[config.mk]
export PLATFORM = ihp-sg13g2
export DESIGN_NAME = instr_encoder
export DESIGN_NICKNAME = d
export VERILOG_FILES = /design/src/rtl/instr_pkg.sv /design/src/rtl/instr_field_pack.sv /design/src/rtl/instr_encoder.sv
export SDC_FILE = /design/constraint.sdc
export NUM_CORES = 1
export LEC_CHECK = 0
export BUFFER_PORTS_ARGS = -buffer_cell sg13g2_buf_4
export CAP_MARGIN = 20
export CORE_UTILIZATION = 49
export CTS_BUF_LIST = sg13g2_buf_2
export CTS_CLUSTER_DIAMETER = 50
export DETAILED_ROUTE_END_ITERATION = 8
export GPL_TIMING_DRIVEN = 0
export HOLD_SLACK_MARGIN = 0.12
export PLACE_DENSITY_LB_ADDON = 0.2
export SETUP_SLACK_MARGIN = 0.2
export SYNTH_ARGS = -nofsm -noshare
export SYNTH_HDL_FRONTEND = slang
export SYNTH_SLANG_ARGS = --single-unit
[constraint.sdc]
create_clock -name clk -period 3.6 [get_ports clk]
set_clock_uncertainty 0.15 [all_clocks]
set_input_delay 0.18 -clock clk [delete_from_list [all_inputs] [get_ports clk]]
set_output_delay 0.18 -clock clk [all_outputs]
set_load 0.02 [all_outputs]
[src/rtl/instr_pkg.sv]
// Shared types and constants for the instruction encoder.
// Kind codes, MIPS opcode/funct values and the FSM state enum.
package instr_pkg;

  typedef enum logic [3:0] {
    K_NOP     = 4'd0,
    K_ADDU    = 4'd1,
    K_SUBU    = 4'd2,
    K_OR      = 4'd3,
    K_ORI     = 4'd4,
    K_LUI     = 4'd5,
    K_LW      = 4'd6,
    K_SW      = 4'd7,
    K_BEQ     = 4'd8,
    K_J       = 4'd9,
    K_JAL     = 4'd10,
    K_JR      = 4'd11,
    K_BNEZALC = 4'd12
  } kind_e;

  typedef enum logic [1:0] {
    S_RUN  = 2'd0,
    S_TERM = 2'd1,
    S_DONE = 2'd2
  } state_e;

  localparam logic [5:0] OP_RTYPE  = 6'b000000;
  localparam logic [5:0] OP_REGIMM = 6'b000001;
  localparam logic [5:0] OP_J      = 6'b000010;
  localparam logic [5:0] OP_JAL    = 6'b000011;
  localparam logic [5:0] OP_BEQ    = 6'b000100;
  localparam logic [5:0] OP_ORI    = 6'b001101;
  localparam logic [5:0] OP_LUI    = 6'b001111;
  localparam logic [5:0] OP_LW     = 6'b100011;
  localparam logic [5:0] OP_SW     = 6'b101011;

  localparam logic [5:0] FN_ADDU = 6'b100001;
  localparam logic [5:0] FN_SUBU = 6'b100011;
  localparam logic [5:0] FN_OR   = 6'b100101;
  localparam logic [5:0] FN_JR   = 6'b001000;

  localparam logic [4:0]  BNEZALC_RT = 5'b10011;
  // beq $0,$0,-1: the CPU spins here once the program ends
  localparam logic [31:0] TERM_WORD  = 32'h1000_FFFF;

  function automatic logic [31:0] enc_r(
    input logic [4:0] rs,
    input logic [4:0] rt,
    input logic [4:0] rd,
    input logic [5:0] fn
  );
    return {OP_RTYPE, rs, rt, rd, 5'd0, fn};
  endfunction

  function automatic logic [31:0] enc_i(
    input logic [5:0]  op,
    input logic [4:0]  rs,
    input logic [4:0]  rt,
    input logic [15:0] imm
  );
    return {op, rs, rt, imm};
  endfunction

  function automatic logic [31:0] enc_j(
    input logic [5:0]  op,
    input logic [25:0] tg
  );
    return {op, tg};
  endfunction

endpackage

[src/rtl/instr_field_pack.sv]
// Combinational field packer: kind plus register/immediate fields
// to a 32-bit machine word and a legal flag.
module instr_field_pack
  import instr_pkg::*;
(
  input  logic [3:0]  kind,
  input  logic [4:0]  rs,
  input  logic [4:0]  rt,
  input  logic [4:0]  rd,
  input  logic [15:0] imm,
  input  logic [25:0] target,
  output logic [31:0] word,
  output logic        legal
);

  always_comb begin
    word  = '0;
    legal = 1'b1;
    unique case (kind)
      K_NOP:     word = '0;
      K_ADDU:    word = enc_r(rs, rt, rd, FN_ADDU);
      K_SUBU:    word = enc_r(rs, rt, rd, FN_SUBU);
      K_OR:      word = enc_r(rs, rt, rd, FN_OR);
      K_JR:      word = enc_r(rs, 5'd0, 5'd0, FN_JR);
      K_ORI:     word = enc_i(OP_ORI, rs, rt, imm);
      K_LUI:     word = enc_i(OP_LUI, 5'd0, rt, imm);
      K_LW:      word = enc_i(OP_LW, rs, rt, imm);
      K_SW:      word = enc_i(OP_SW, rs, rt, imm);
      K_BEQ:     word = enc_i(OP_BEQ, rs, rt, imm);
      K_J:       word = enc_j(OP_J, target);
      K_JAL:     word = enc_j(OP_JAL, target);
      K_BNEZALC: word = enc_i(OP_REGIMM, rs, BNEZALC_RT, imm);
      default:   legal = 1'b0;
    endcase
  end

endmodule

[src/rtl/instr_encoder.sv]
// Streams encoded instructions into the IM load port and
// appends a self-loop terminator on request.
module instr_encoder
  import instr_pkg::*;
#(
  parameter int          DEPTH  = 1024,
  parameter int          ADDR_W = 10,
  parameter logic [31:0] BASE   = 32'h0000_3000
) (
  input  logic              clk,
  input  logic              reset,
  input  logic              clear,
  input  logic              in_valid,
  output logic              in_ready,
  input  logic [3:0]        kind,
  input  logic [4:0]        rs,
  input  logic [4:0]        rt,
  input  logic [4:0]        rd,
  input  logic [15:0]       imm,
  input  logic [25:0]       target,
  input  logic              finish,
  output logic              im_we,
  output logic [ADDR_W-1:0] im_addr,
  output logic [31:0]       im_wdata,
  output logic [31:0]       pc,
  output logic [ADDR_W:0]   count,
  output logic              full,
  output logic              err,
  output logic              done
);

  localparam logic [ADDR_W:0] LAST = (ADDR_W+1)'(DEPTH - 1);
  localparam logic [ADDR_W:0] CAP  = (ADDR_W+1)'(DEPTH);

  state_e              r_state;
  state_e              w_next;
  logic                r_tw;
  logic [ADDR_W:0]     r_count;
  logic                r_we;
  logic                r_err;
  logic [ADDR_W-1:0]   r_addr;
  logic [31:0]         r_wdata;

  logic [31:0]         w_word;
  logic                w_legal;
  logic                w_full;
  logic                w_hs;
  logic                w_term_wr;

  instr_field_pack u_pack (
    .kind   (kind),
    .rs     (rs),
    .rt     (rt),
    .rd     (rd),
    .imm    (imm),
    .target (target),
    .word   (w_word),
    .legal  (w_legal)
  );

  assign w_full    = r_count >= LAST;
  assign in_ready  = (r_state == S_RUN) && !w_full;
  assign w_hs      = in_valid && in_ready;
  // r_tw marks the terminator as issued; TERM lasts until it is visible
  assign w_term_wr = (r_state == S_TERM) && !r_tw && (r_count < CAP);

  always_comb begin
    w_next = r_state;
    unique case (r_state)
      S_RUN:   if (finish) w_next = S_TERM;
      S_TERM:  if (r_tw) w_next = S_DONE;
      S_DONE:  w_next = S_DONE;
      default: w_next = S_RUN;
    endcase
  end

  always_ff @(posedge clk) begin
    if (reset) begin
      r_state <= S_RUN;
      r_tw    <= 1'b0;
      r_count <= '0;
      r_we    <= 1'b0;
      r_addr  <= '0;
      r_wdata <= '0;
      r_err   <= 1'b0;
    end else if (clear) begin
      r_state <= S_RUN;
      r_tw    <= 1'b0;
      r_count <= '0;
      r_we    <= 1'b0;
      r_err   <= 1'b0;
    end else begin
      r_state <= w_next;
      r_tw    <= (r_state == S_TERM);
      r_we    <= 1'b0;
      r_err   <= w_hs && !w_legal;
      if (w_hs && w_legal) begin
        r_we    <= 1'b1;
        r_addr  <= r_count[ADDR_W-1:0];
        r_wdata <= w_word;
        r_count <= r_count + 1'b1;
      end else if (w_term_wr) begin
        r_we    <= 1'b1;
        r_addr  <= r_count[ADDR_W-1:0];
        r_wdata <= TERM_WORD;
        r_count <= r_count + 1'b1;
      end
    end
  end

  assign im_we    = r_we;
  assign im_addr  = r_addr;
  assign im_wdata = r_wdata;
  assign count    = r_count;
  assign full     = w_full;
  assign err      = r_err;
  assign done     = (r_state == S_DONE);
  assign pc       = BASE + (32'(r_count) << 2);

endmodule

==> reports/qor.txt, run 1 <==
==================================================================================================
Avg WL per Cell                                                                           26.55 um
Placement-stage worst setup slack                                                          1457 ps
Fraction of the cycle the final worst path needs                                            76.77%
Number of max-slew violations in the final report                                                0
Global router's overall resource usage                                                      12.54%
Origin of the worst setup path                                                             kind[3]
Die X-Extent                                                                              145.8 um
Count of buffers from port buffering                                                           131
Estimated wirelength of the detail-placed design                                          13510 um
Number of buffers added for setup after CTS                                                      0
Number of placed instances, taps included                                                      638
RePlAce Congestion                                                                          0.5460
Most common cell after layout, fill and taps aside                                           buf_4
Antenna-violating nets left                                                                      0
Class of the most critical setup path                                                    in -> reg
Wire length on Metal2                                                                     10430 um
Post-Syn Instances                                                                             410
Most frequently used flop master after synthesis                                          dfrbpq_1
Slew Limit Headroom                                                                         84.32%
Fraction of layout instances using a drive strength above 1                                 23.01%
Number of fill cells                                                                           411
Average footprint of a synthesized cell                                                14.67 sq um
Area of the placeable core                                                             11680 sq um
Mapped cell area                                                                        6017 sq um
Tap cell instance count                                                                          0
Later-pin clock latency in the skew report                                                  330 ps
Biggest cell delay along the critical path                                                  450 ps
Post-cts sizing count                                                                            0
RSZ-0062 raised after global routing                                                            no
Count of vias placed by the detailed router                                                   3996
Synth-to-layout area growth                                                                 64.96%
Drt drc                                                                                          0
FP Rows                                                                                         28
Hold Fails Final Rpt                                                                             0
Maximum fanout along the worst path                                                              8
Yosys warnings                                                                                   1
DR iter-0 viols                                                                                329
Classification of the worst-slack hold path                                             reg -> reg
Start of the worst register-to-register path                                              count[5]
Critical path launch point type                                                          input pin
Power density over cell area                                                          143.3 nW/um^2
Hold Crit Start                                                                       im_wdata[19]
Post-layout worst setup margin                                                            836.2 ps
Die footprint                                                                          21260 sq um
Post-route insts no fill                                                                       730
Critical path capture point type                                                          register
Metal3 wire len                                                                            7705 um
GRT Residual Overflow                                                                            0
Vias per Instance                                                                            5.474
Sum of Metal4 wire segment lengths after detailed routing                                  1244 um
Buffer type at the clock tree root                                                           buf_2
Cell with the largest stage delay on the worst path                                   dlygate4sd3_1
Finished layout cell area                                                               9925 sq um
Routed wire length                                                                        19380 um
Commonest cells after routing, fill and taps aside                                    buf_4, buf_1, dlygate4sd3_1
Drt first pass iters                                                                             5
F_max                                                                                    361.8 MHz
Global-route wire length before repair                                                    29310 um
Worst path arrival time                                                                    2830 ps
Leakage power total                                                                      0.2062 uW
Clock tree from TritonCTS                                                                    built
Pins over their fanout limit                                                                     1
Initial Utilization                                                                         51.49%
Post-layout minimum cycle time                                                             2764 ps
Cell variety after synth                                                                        32
Clock transition time at the flip-flop clock pins of the worst setup and hold paths          60 ps
Final total negative setup slack                                                              0 ps
Clock buffer count from CTS                                                                     17
WP data required                                                                           3660 ps
Proportion of synthesized chip area in sequential cells                                     46.42%
Total placed instance area                                                              8622 sq um
Violations in the final reports                                                       max-fanout violations
Worst-case clock buffer depth                                                                    2
Number of global-route vias before repair                                                     4051
CTS sink cnt                                                                                    57
NumNets Final                                                                                  791
I/O pins                                                                                       156
Worst Reg2Reg Path Length in Cells                                                              10
Peak ir drop on the vdd network                                                           2.153 mV
Maximum level of the CTS H-tree                                                                  4
Setup-failing EPs final                                                                          0
Pin count of the biggest net entering global routing                                            17
Outcome                                                                               finished, violations left
Antenna violations before repair                                                                 0
Max-capacitance violation count                                                                  0
Cell-by-cell trace of the critical path                                               dlygate4sd3_1 -> buf_2 -> buf_2 -> buf_1 -> nand2b_1 -> a21oi_2 -> buf_1 -> buf_2 -> buf_1 -> a22oi_1 -> dlygate4sd3_1 -> a221oi_1 -> dlygate4sd3_1
Worst Max-Slew Pin Slew                                                                   393.1 ps
Instance count along the most critical hold path                                                 2
Vertical die dimension                                                                    145.8 um
Register bit total from synthesis                                                               57
Final antenna diode count                                                                        0
==================================================================================================
where the power goes:
part / switching [uW] / internal, uW
sequential: 9.99 / 879
clock: 166 / 97.4
combinational: 126 / 143
total: 302 / 1120
sequential cells by signal, summed over array words and instances, names as in the netlist:
| signal | cells |
|---|---|
| im_addr | 10 |
| r_state | 2 |
| r_tw | 1 |
| count | 11 |
| err | 1 |
| im_wdata | 31 |
| im_we | 1 |
cell usage after synthesis, types with 2 or more instances:
| cell type | number | area [sq um] |
|---|---|---|
| dfrbpq_1 | 57 | 2792 |
| nand2_1 | 48 | 348.4 |
| buf_1 | 46 | 333.8 |
| nor2_1 | 38 | 275.8 |
| inv_1 | 33 | 179.6 |
| a21oi_1 | 32 | 290.3 |
| a221oi_1 | 27 | 391.9 |
| o21ai_1 | 26 | 235.9 |
| a22oi_1 | 17 | 184.4 |
| nand2b_1 | 13 | 117.9 |
| buf_2 | 9 | 81.65 |
| and2_1 | 7 | 63.50 |
| or2_1 | 7 | 63.50 |
| xnor2_1 | 7 | 101.6 |
| nand3_1 | 5 | 45.36 |
| nand4_1 | 4 | 43.55 |
| nor3_1 | 4 | 36.29 |
| a21o_1 | 3 | 38.10 |
| mux2_1 | 3 | 54.43 |
| nor2b_1 | 3 | 27.22 |
| nor3_2 | 3 | 48.99 |
| xor2_1 | 3 | 43.55 |
| a21oi_2 | 2 | 29.03 |
| and3_1 | 2 | 25.40 |
| buf_4 | 2 | 29.03 |
| nor4_2 | 2 | 43.55 |
| or4_1 | 2 | 29.03 |
final cells by class:
cell class | instances | area (sq um) | area share, %
inverter | 33 | 179.6 | 1.810
tie | 77 | 558.8 | 5.631
timing repair buffer | 221 | 3172 | 31.96
clock inverter | 7 | 38.10 | 0.3839
sequential | 57 | 2792 | 28.14
multi-input combinational | 260 | 2562 | 25.81
buffer | 58 | 468.1 | 4.717
clock buffer | 17 | 154.2 | 1.554
worst max-delay path, delay by kind of cell:
kind,cells,cell delay [ps]
buffers and inverters,9,2130
and+or+nand+nor,1,120
AOI/OAI and AO/OA,3,420
what timing repair did:
item | in CTS | in global routing
hold buffers | 67 | 1
setup endpoints to repair | 0 | 0
endpoints found under the hold margin | 39 | 1
per-layer routing:
| metal | vias to the layer above | share of wire (%) | GRT usage [%] |
|---|---|---|---|
| Metal5 | - | 0 | 0 |
| Metal4 | 0 | 6.4 | 0.4329 |
| Metal3 | 212 | 40 | 17.05 |
| Metal2 | 1812 | 54 | 34.96 |
| Metal1 | 1972 | - | - |
logic make-up (layout without fill, tap and decap cells):
family          after synthesis  after routing  synth area share [%]
compound gates              107            107                 19.44
flops                        57             57                 46.42
buf+inv                      91            336                 10.77
mux                           3              3                0.9048
other cells                   2             77                0.2413
xor+xnor                     10             10                 2.413
simple gates                140            140                 19.82
path summary, 6_finish.rpt:
check                                    end  slack (ps)
worst min register to register  im_wdata[19]         160
worst min-delay path            im_wdata[19]         160
worst max register to register  im_wdata[12]        1000
worst max-delay path             im_wdata[8]         840
per-stage QoR:
stage / utilization [%] / total power (uW) / hold WS, ps
after floorplan: - / 1006 / 119.9
after global placement: 72.42 / 1091 / 136.1
after detailed placement: 73.79 / 1105 / 140.3
after CTS: 84.80 / 1406 / 122.5
after global routing: 84.94 / 1475 / 130.3
final: 84.94 / 1422 / 155.9
No activity file was read; power rests on OpenSTA's default activity.
==> inputs of run 2 (changes only) <==
--- a/config.mk
+++ b/config.mk
@@ -5,9 +5,10 @@
 export SDC_FILE = /design/constraint.sdc
 export NUM_CORES = 1
 export LEC_CHECK = 0
+export ABC_AREA = 1
 export BUFFER_PORTS_ARGS = -buffer_cell sg13g2_buf_4
 export CAP_MARGIN = 20
-export CORE_UTILIZATION = 49
+export CORE_UTILIZATION = 45
 export CTS_BUF_LIST = sg13g2_buf_2
 export CTS_CLUSTER_DIAMETER = 50
 export DETAILED_ROUTE_END_ITERATION = 8
==> constraint.sdc (replaced) <==
create_clock -name clk -period 2.4 [get_ports clk]
set_clock_uncertainty 0.15 [all_clocks]
set_input_delay 0.12 -clock clk [delete_from_list [all_inputs] [get_ports clk]]
set_output_delay 0.12 -clock clk [all_outputs]
set_load 0.02 [all_outputs]
==> run 2 against run 1 <==
Net effect:
- the run still ends with max-fanout violations unresolved
- global-route usage decreased by 1.4 points
- combinational power is 68% higher
- area after synthesis fell by 3.6%
- synthesized cell count grew 4.6%
- die area grew 3.8%
- worst hold slack barely moved
- final cell count is 3.3% higher
- non-clock buffer count is 5 lower
- highest routed layer unchanged
- design area decreased by 1.7%
- critical path depth is the same
- setup slack got worse by 610 ps
==> reports/qor.txt, run 2 <==
==================================================================================================
Yosys warnings                                                                                   1
Mapped cell area                                                                        5801 sq um
Hold Crit Start                                                                       im_wdata[29]
Cell type group with the largest total delay on the critical path                     buffers and inverters
Synthesized-area fraction occupied by and/or/nand/nor cells                                 31.09%
Hold Fails Final Rpt                                                                             0
Area of the placeable core                                                             12370 sq um
Vias per Instance                                                                            5.052
Outcome                                                                               finished, violations left
RePlAce Congestion                                                                          0.5945
Power density over cell area                                                          225.6 nW/um^2
Commonest cells after routing, fill and taps aside                                    buf_4, nand2_1, nor2_1
Routing usage on Metal4                                                                    0.4182%
F_max                                                                                    460.1 MHz
Classification of the worst-slack hold path                                             reg -> reg
Count of buffers from port buffering                                                           135
Switching pwr                                                                             467.3 uW
Main combinational cell family by area after synthesis                                simple AND/OR/NAND/NOR gates
Metal2 track demand over resource                                                           30.74%
Reg2Reg Capture Point                                                                 im_wdata[13]
Max-capacitance violation count                                                                  0
Reg-to-reg slack, setup                                                                     370 ps
Synth-to-layout area growth                                                                 68.19%
RSZ-0062 raised after global routing                                                            no
Buffer type at the clock tree root                                                           buf_2
Peak ir drop on the vdd network                                                           4.112 mV
Number of global-route vias before repair                                                     3789
Flop pwr share                                                                               62.0%
Maximum fanout along the worst path                                                              8
Portion of synthesized cell area occupied by the leading cell type                          48.14%
Drt first pass iters                                                                             4
Slew Limit Headroom                                                                         88.06%
Antenna-violating nets left                                                                      0
Instance count along the most critical hold path                                                 2
Antenna violations before repair                                                                 0
I/O pins                                                                                       156
Tap cell instance count                                                                          0
Start of the worst register-to-register path                                              count[1]
Internal power                                                                             1734 uW
Fraction of the mapped netlist area in compound gates                                       10.50%
Layer with the highest usage                                                                Metal2
Die footprint                                                                          22060 sq um
Fraction of synthesized area in multiplexers                                                    0%
Clock buffer count from CTS                                                                     17
Leakage power total                                                                      0.2509 uW
Worst Reg2Reg Path Length in Cells                                                              16
Final total negative setup slack                                                              0 ps
Post-layout minimum cycle time                                                             2173 ps
Routed wire length                                                                        17700 um
Clock tree from TritonCTS                                                                    built
Worst-case clock buffer depth                                                                    2
Clock transition time at the flip-flop clock pins of the worst setup and hold paths          60 ps
Maximum level of the CTS H-tree                                                                  4
Global router's overall resource usage                                                      11.09%
Final antenna diode count                                                                        0
GRT Residual Overflow                                                                            0
FP Rows                                                                                         29
Post-synth top cells                                                                  nand2_1, nor2_1, dfrbpq_1
Cell variety after synth                                                                        25
Proportion of synthesized chip area in sequential cells                                     48.14%
Most frequent cell after synthesis                                                         nand2_1
Setup-failing EPs final                                                                          0
Initial Utilization                                                                         46.91%
Xor-xnor portion of the synthesized cell area                                              0.2503%
Worst path arrival time                                                                    2240 ps
Hold path endpoint                                                                    im_wdata[29]
Finished layout cell area                                                               9756 sq um
Fraction of layout instances using a drive strength above 1                                 23.08%
Biggest cell delay along the critical path                                                  390 ps
Later-pin clock latency in the skew report                                                  330 ps
WP data required                                                                           2460 ps
Estimated wirelength of the detail-placed design                                          12820 um
Worst Max-Slew Pin Slew                                                                   299.3 ps
Pin count of the biggest net entering global routing                                            17
Total placed instance area                                                              8435 sq um
Count of vias placed by the detailed router                                                   3809
Drt drc                                                                                          0
Metal3 track demand over resource                                                           15.10%
Clock power share                                                                            17.4%
CTS sink cnt                                                                                    57
Final worst hold slack                                                                    156.3 ps
Cell-by-cell trace of the critical path                                               dlygate4sd3_1 -> buf_4 -> nor2_1 -> inv_1 -> nand3_1 -> buf_1 -> inv_1 -> a22oi_1 -> dlygate4sd3_1 -> nand2_1 -> dlygate4sd3_1 -> nand2_1 -> a21oi_1
Number of max-slew violations in the final report                                                0
DR iter-0 viols                                                                                268
Most common cell on crit path                                                         dlygate4sd3_1
Die X-Extent                                                                              148.5 um
Avg WL per Cell                                                                           23.47 um
Average footprint of a synthesized cell                                                13.52 sq um
Global-route wire length before repair                                                    26690 um
Cell type contributing the most total cell area after synthesis                           dfrbpq_1
Register bit total from synthesis                                                               57
Vertical die dimension                                                                    148.5 um
Post-Syn Instances                                                                             429
Cell with the largest stage delay on the worst path                                   dlygate4sd3_1
Most frequently used flop master after synthesis                                          dfrbpq_1
Violations in the final reports                                                       max-fanout violations
Dominant cells by area after synthesis                                                dfrbpq_1, nand2_1, nor2_1
Fraction of the cycle the final worst path needs                                            90.55%
Pins over their fanout limit                                                                     1
Relative contribution of combinational cells to total power                                  20.6%
Max reg flops                                                                                   31
Buf+Inv Stages, Crit Path                                                                        7
Critical path capture point type                                                          register
Critical path launch point type                                                          input pin
Proportion of total power due to net switching                                              21.23%
NumNets Final                                                                                  815
Most common cell after layout, fill and taps aside                                           buf_4
Power consumption                                                                          2201 uW
Class of the most critical setup path                                                    in -> reg
==================================================================================================
run 2: cell types whose count changed after synthesis, moves of 5 or more:
cell and delta:
a221oi_1 -19, a22oi_1 -5, and2_1 -6, buf_2 -7, nand2_1 +33, nand2b_1 -11, nand3_1 +22, nor2_1 +28
nor2b_1 +33, o21ai_1 -20, or2_1 -7, xnor2_1 -6
run 2: power groups by stage:
stage	clock [uW]	combinational [uW]	sequential [uW]
6_report	384	454	1360
5_1_grt	438	490	1360
4_1_cts	387	434	1360
3_5_place_dp	0	357	1380
3_3_place_gp	0	340	1380
2_1_floorplan	0	154	1410
run 2: final cells by class:
type	count	area, sq um
repair buffers	226	3204
flip-flops and latches	57	2798
fillers	512	2609
multi-input cells	287	2435
tie cells	77	558.8
plain buffers	48	375.6
inverters	35	192.3
clock buffers	17	154.2
clock inverters	7	38.10
run 2: cell families (layout without fill, tap and decap cells):
family                    count (synthesis)  in the layout
other                                     2             77
DFF                                      57             57
xor gates and xnor gates                  1              1
AOI/OAI and AO/OA                        60             60
and+or+nand+nor                         226            226
buffers and inverters                    83            333
run 2: worst max path at each step:
stage / slack [ps] / startpoint / cells past startpoint / end
finish: 230 / kind[1] / 13 / im_wdata[16]
global route: 190 / kind[1] / 13 / im_wdata[16]
CTS: 230 / count[0] / 14 / im_wdata[14]
detailed placement: 70 / count[0] / 14 / im_wdata[1]
global placement: 620 / count[1] / 11 / im_wdata[28]
floorplan: 860 / count[1] / 11 / im_wdata[11]
run 2: routing by layer:
metal   share of wire (%)  routed length, um  up-vias
Metal4                5.2                924        0
Metal2                 56               9981     1707
Metal5                  0                  0        -
Metal3                 38               6790      143
Metal1                  -                  -     1959
run 2: worst register-to-register path: cells and delay by family (launching register included):
family,cells,stage delay [ps]
buf+inv,7,810
simple gates,9,770
flops,1,220
run 2: per-stage QoR:
step	util, %	cells	worst slack [ps]
2_1_floorplan	-	504	858.9
3_5_place_dp	68.22	657	69.73
6_report	78.90	754	226.8
4_1_cts	78.17	745	227.0
3_3_place_gp	67.16	639	617.5
5_1_grt	78.90	754	191.2
run 2: repair_timing:
action	in CTS	in global routing
resized for setup	1	8
pin swaps	1	3
endpoints found under the hold margin	43	0
endpoints found under the setup margin	8	17
hold buffers	63	0
setup buffers	1	9
==> inputs of run 3 (changes only) <==
--- a/config.mk
+++ b/config.mk
@@ -8,13 +8,14 @@
 export ABC_AREA = 1
 export BUFFER_PORTS_ARGS = -buffer_cell sg13g2_buf_4
 export CAP_MARGIN = 20
-export CORE_UTILIZATION = 45
+export CORE_UTILIZATION = 49
 export CTS_BUF_LIST = sg13g2_buf_2
 export CTS_CLUSTER_DIAMETER = 50
 export DETAILED_ROUTE_END_ITERATION = 8
 export GPL_TIMING_DRIVEN = 0
 export HOLD_SLACK_MARGIN = 0.12
 export PLACE_DENSITY_LB_ADDON = 0.2
+export RECOVER_POWER = 100
 export SETUP_SLACK_MARGIN = 0.2
 export SYNTH_ARGS = -nofsm -noshare
 export SYNTH_HDL_FRONTEND = slang
==> constraint.sdc (replaced) <==
create_clock -name clk -period 2.1 [get_ports clk]
set_clock_uncertainty 0.15 [all_clocks]
set_input_delay 0.105 -clock clk [delete_from_list [all_inputs] [get_ports clk]]
set_output_delay 0.105 -clock clk [all_outputs]
set_load 0.005 [all_outputs]
==> run 3 against run 2 <==
Net effect:
- the run still ends with max-fanout violations unresolved
- clock power increased by 14%
- power increased by 12%
- non-clock buffer count shrank 4
- critical path type unchanged
==> reports/qor.txt, run 3 (synthesized netlist as in run 2, its figures left out) <==
==================================================================================================
Finished layout cell area                                                               9738 sq um
Count of vias placed by the detailed router                                                   4021
Final antenna diode count                                                                        0
Leakage power total                                                                      0.1926 uW
Violations in the final reports                                                       max-fanout violations
Synth-to-layout area growth                                                                 67.88%
Metal2 track demand over resource                                                           35.87%
Critical path capture point type                                                          register
Later-pin clock latency in the skew report                                                  310 ps
Maximum level of the CTS H-tree                                                                  4
Metal3 wire len                                                                            7111 um
Antenna-violating nets left                                                                      0
NumNets Final                                                                                  811
CTS sink cnt                                                                                    57
Vertical die dimension                                                                    143.8 um
Maximum fanout along the worst path                                                              6
F_max                                                                                    528.3 MHz
Clock buffer count from CTS                                                                     17
Peak ir drop on the vdd network                                                           8.038 mV
End-of-flow core utilization                                                                84.81%
RePlAce Congestion                                                                          0.6024
Number of global-route vias before repair                                                     3882
Vias per Instance                                                                            5.361
Number of placed instances, taps included                                                      657
Fraction of the cycle the final worst path needs                                            90.13%
Outcome                                                                               finished, violations left
RSZ-0062 raised after global routing                                                            no
Max-capacitance violation count                                                                  0
Area of the placeable core                                                             11480 sq um
Tap cell instance count                                                                          0
Sum of Metal4 wire segment lengths after detailed routing                                  1814 um
Power density over cell area                                                          252.9 nW/um^2
Drt first pass iters                                                                             5
I/O pins                                                                                       156
Number of max-slew violations in the final report                                                0
Buffer type at the clock tree root                                                           buf_2
Final total negative setup slack                                                              0 ps
Clock tree from TritonCTS                                                                    built
GRT Residual Overflow                                                                            0
Routed wire length                                                                        19660 um
Hold Fails Final Rpt                                                                             0
Setup-failing EPs final                                                                          0
Critical path launch point type                                                          input pin
Instance count along the most critical hold path                                                 2
Clock transition time at the flip-flop clock pins of the worst setup and hold paths          60 ps
Die footprint                                                                          20680 sq um
Metal3 track demand over resource                                                           16.32%
Die X-Extent                                                                              143.8 um
Final worst hold slack                                                                    154.4 ps
Pins over their fanout limit                                                                     1
Global-route wire length before repair                                                    28740 um
Reg-to-reg slack, setup                                                                     220 ps
Max reg flops                                                                                   31
Post-layout minimum cycle time                                                             1893 ps
Slew Limit Headroom                                                                         77.95%
Worst path arrival time                                                                    1940 ps
WP data required                                                                           2150 ps
Count of buffers from port buffering                                                           135
Estimated wirelength of the detail-placed design                                          13000 um
Layer with the highest usage                                                                Metal2
Antenna violations before repair                                                                 0
Wire length on Metal2                                                                     10720 um
Routing usage on Metal4                                                                     2.194%
Most common cell after layout, fill and taps aside                                         nand2_1
Classification of the worst-slack hold path                                             reg -> reg
Worst Max-Slew Pin Slew                                                                   552.8 ps
DR iter-0 viols                                                                                365
Fraction of layout instances using a drive strength above 1                                 14.53%
Avg WL per Cell                                                                           26.21 um
Worst Reg2Reg Path Length in Cells                                                              13
Initial Utilization                                                                         50.52%
Class of the most critical setup path                                                    in -> reg
Post-route insts no fill                                                                       750
Pin count of the biggest net entering global routing                                            17
FP Rows                                                                                         28
Worst-case clock buffer depth                                                                    2
Commonest cells after routing, fill and taps aside                                    nand2_1, buf_4, nor2_1
Drt drc                                                                                          0
Global router's overall resource usage                                                      12.95%
Total placed instance area                                                              8435 sq um
==================================================================================================
-- run 3: cell type report --
| class | instances | area [sq um] |
|---|---|---|
| buffer | 48 | 377.4 |
| clock buffer | 17 | 154.2 |
| clock inverter | 7 | 38.10 |
| fill | 409 | 1744 |
| inverter | 35 | 192.3 |
| multi-input combinational | 287 | 2439 |
| sequential | 57 | 2792 |
| tie | 77 | 558.8 |
| timing repair buffer | 222 | 3186 |
-- run 3: path summary, 6_finish.rpt --
check	to	start
worst max register to register	im_wdata[1]	count[1]
worst min register to register	im_wdata[29]	im_wdata[29]
worst max-delay path	im_wdata[13]	kind[2]
worst min-delay path	im_wdata[29]	im_wdata[29]
-- run 3: power by group --
group,internal [uW],switching (uW),total [uW]
sequential,1540,19.9,1560
clock,167,270,437
combinational,260,210,470
-- run 3: critical path, stage by stage --
cell,delay [ps]
dlygate4sd3_1,370
buf_1,130
nor2_1,180
nand2_1,180
inv_1,180
a221oi_1,120
dlygate4sd3_1,430
a21oi_1,120
nor2b_1,120
-- run 3: timing repair --
item / CTS / global route
setup endpoints to repair: 34 / 40
hold endpoints to repair: 47 / 0
hold buffers: 64 / 0
resized for setup: 6 / 17
pin swaps: 2 / 2
setup buffers: 4 / 1
-- run 3: stage by stage --
stage / worst slack, ps / power [uW]
2_1_floorplan: 622.7 / 1742
4_1_cts: 215.1 / 2446
5_1_grt: 106.9 / 2557
3_5_place_dp: -260.6 / 1946
6_report: 207.3 / 2463
3_3_place_gp: 277.5 / 1923
-- run 3: per-layer routing --
metal | up-vias | share of wire [%]
Metal5 | - | 0.071
Metal4 | 4 | 9.2
Metal3 | 262 | 36
Metal2 | 1808 | 55
Metal1 | 1947 | -
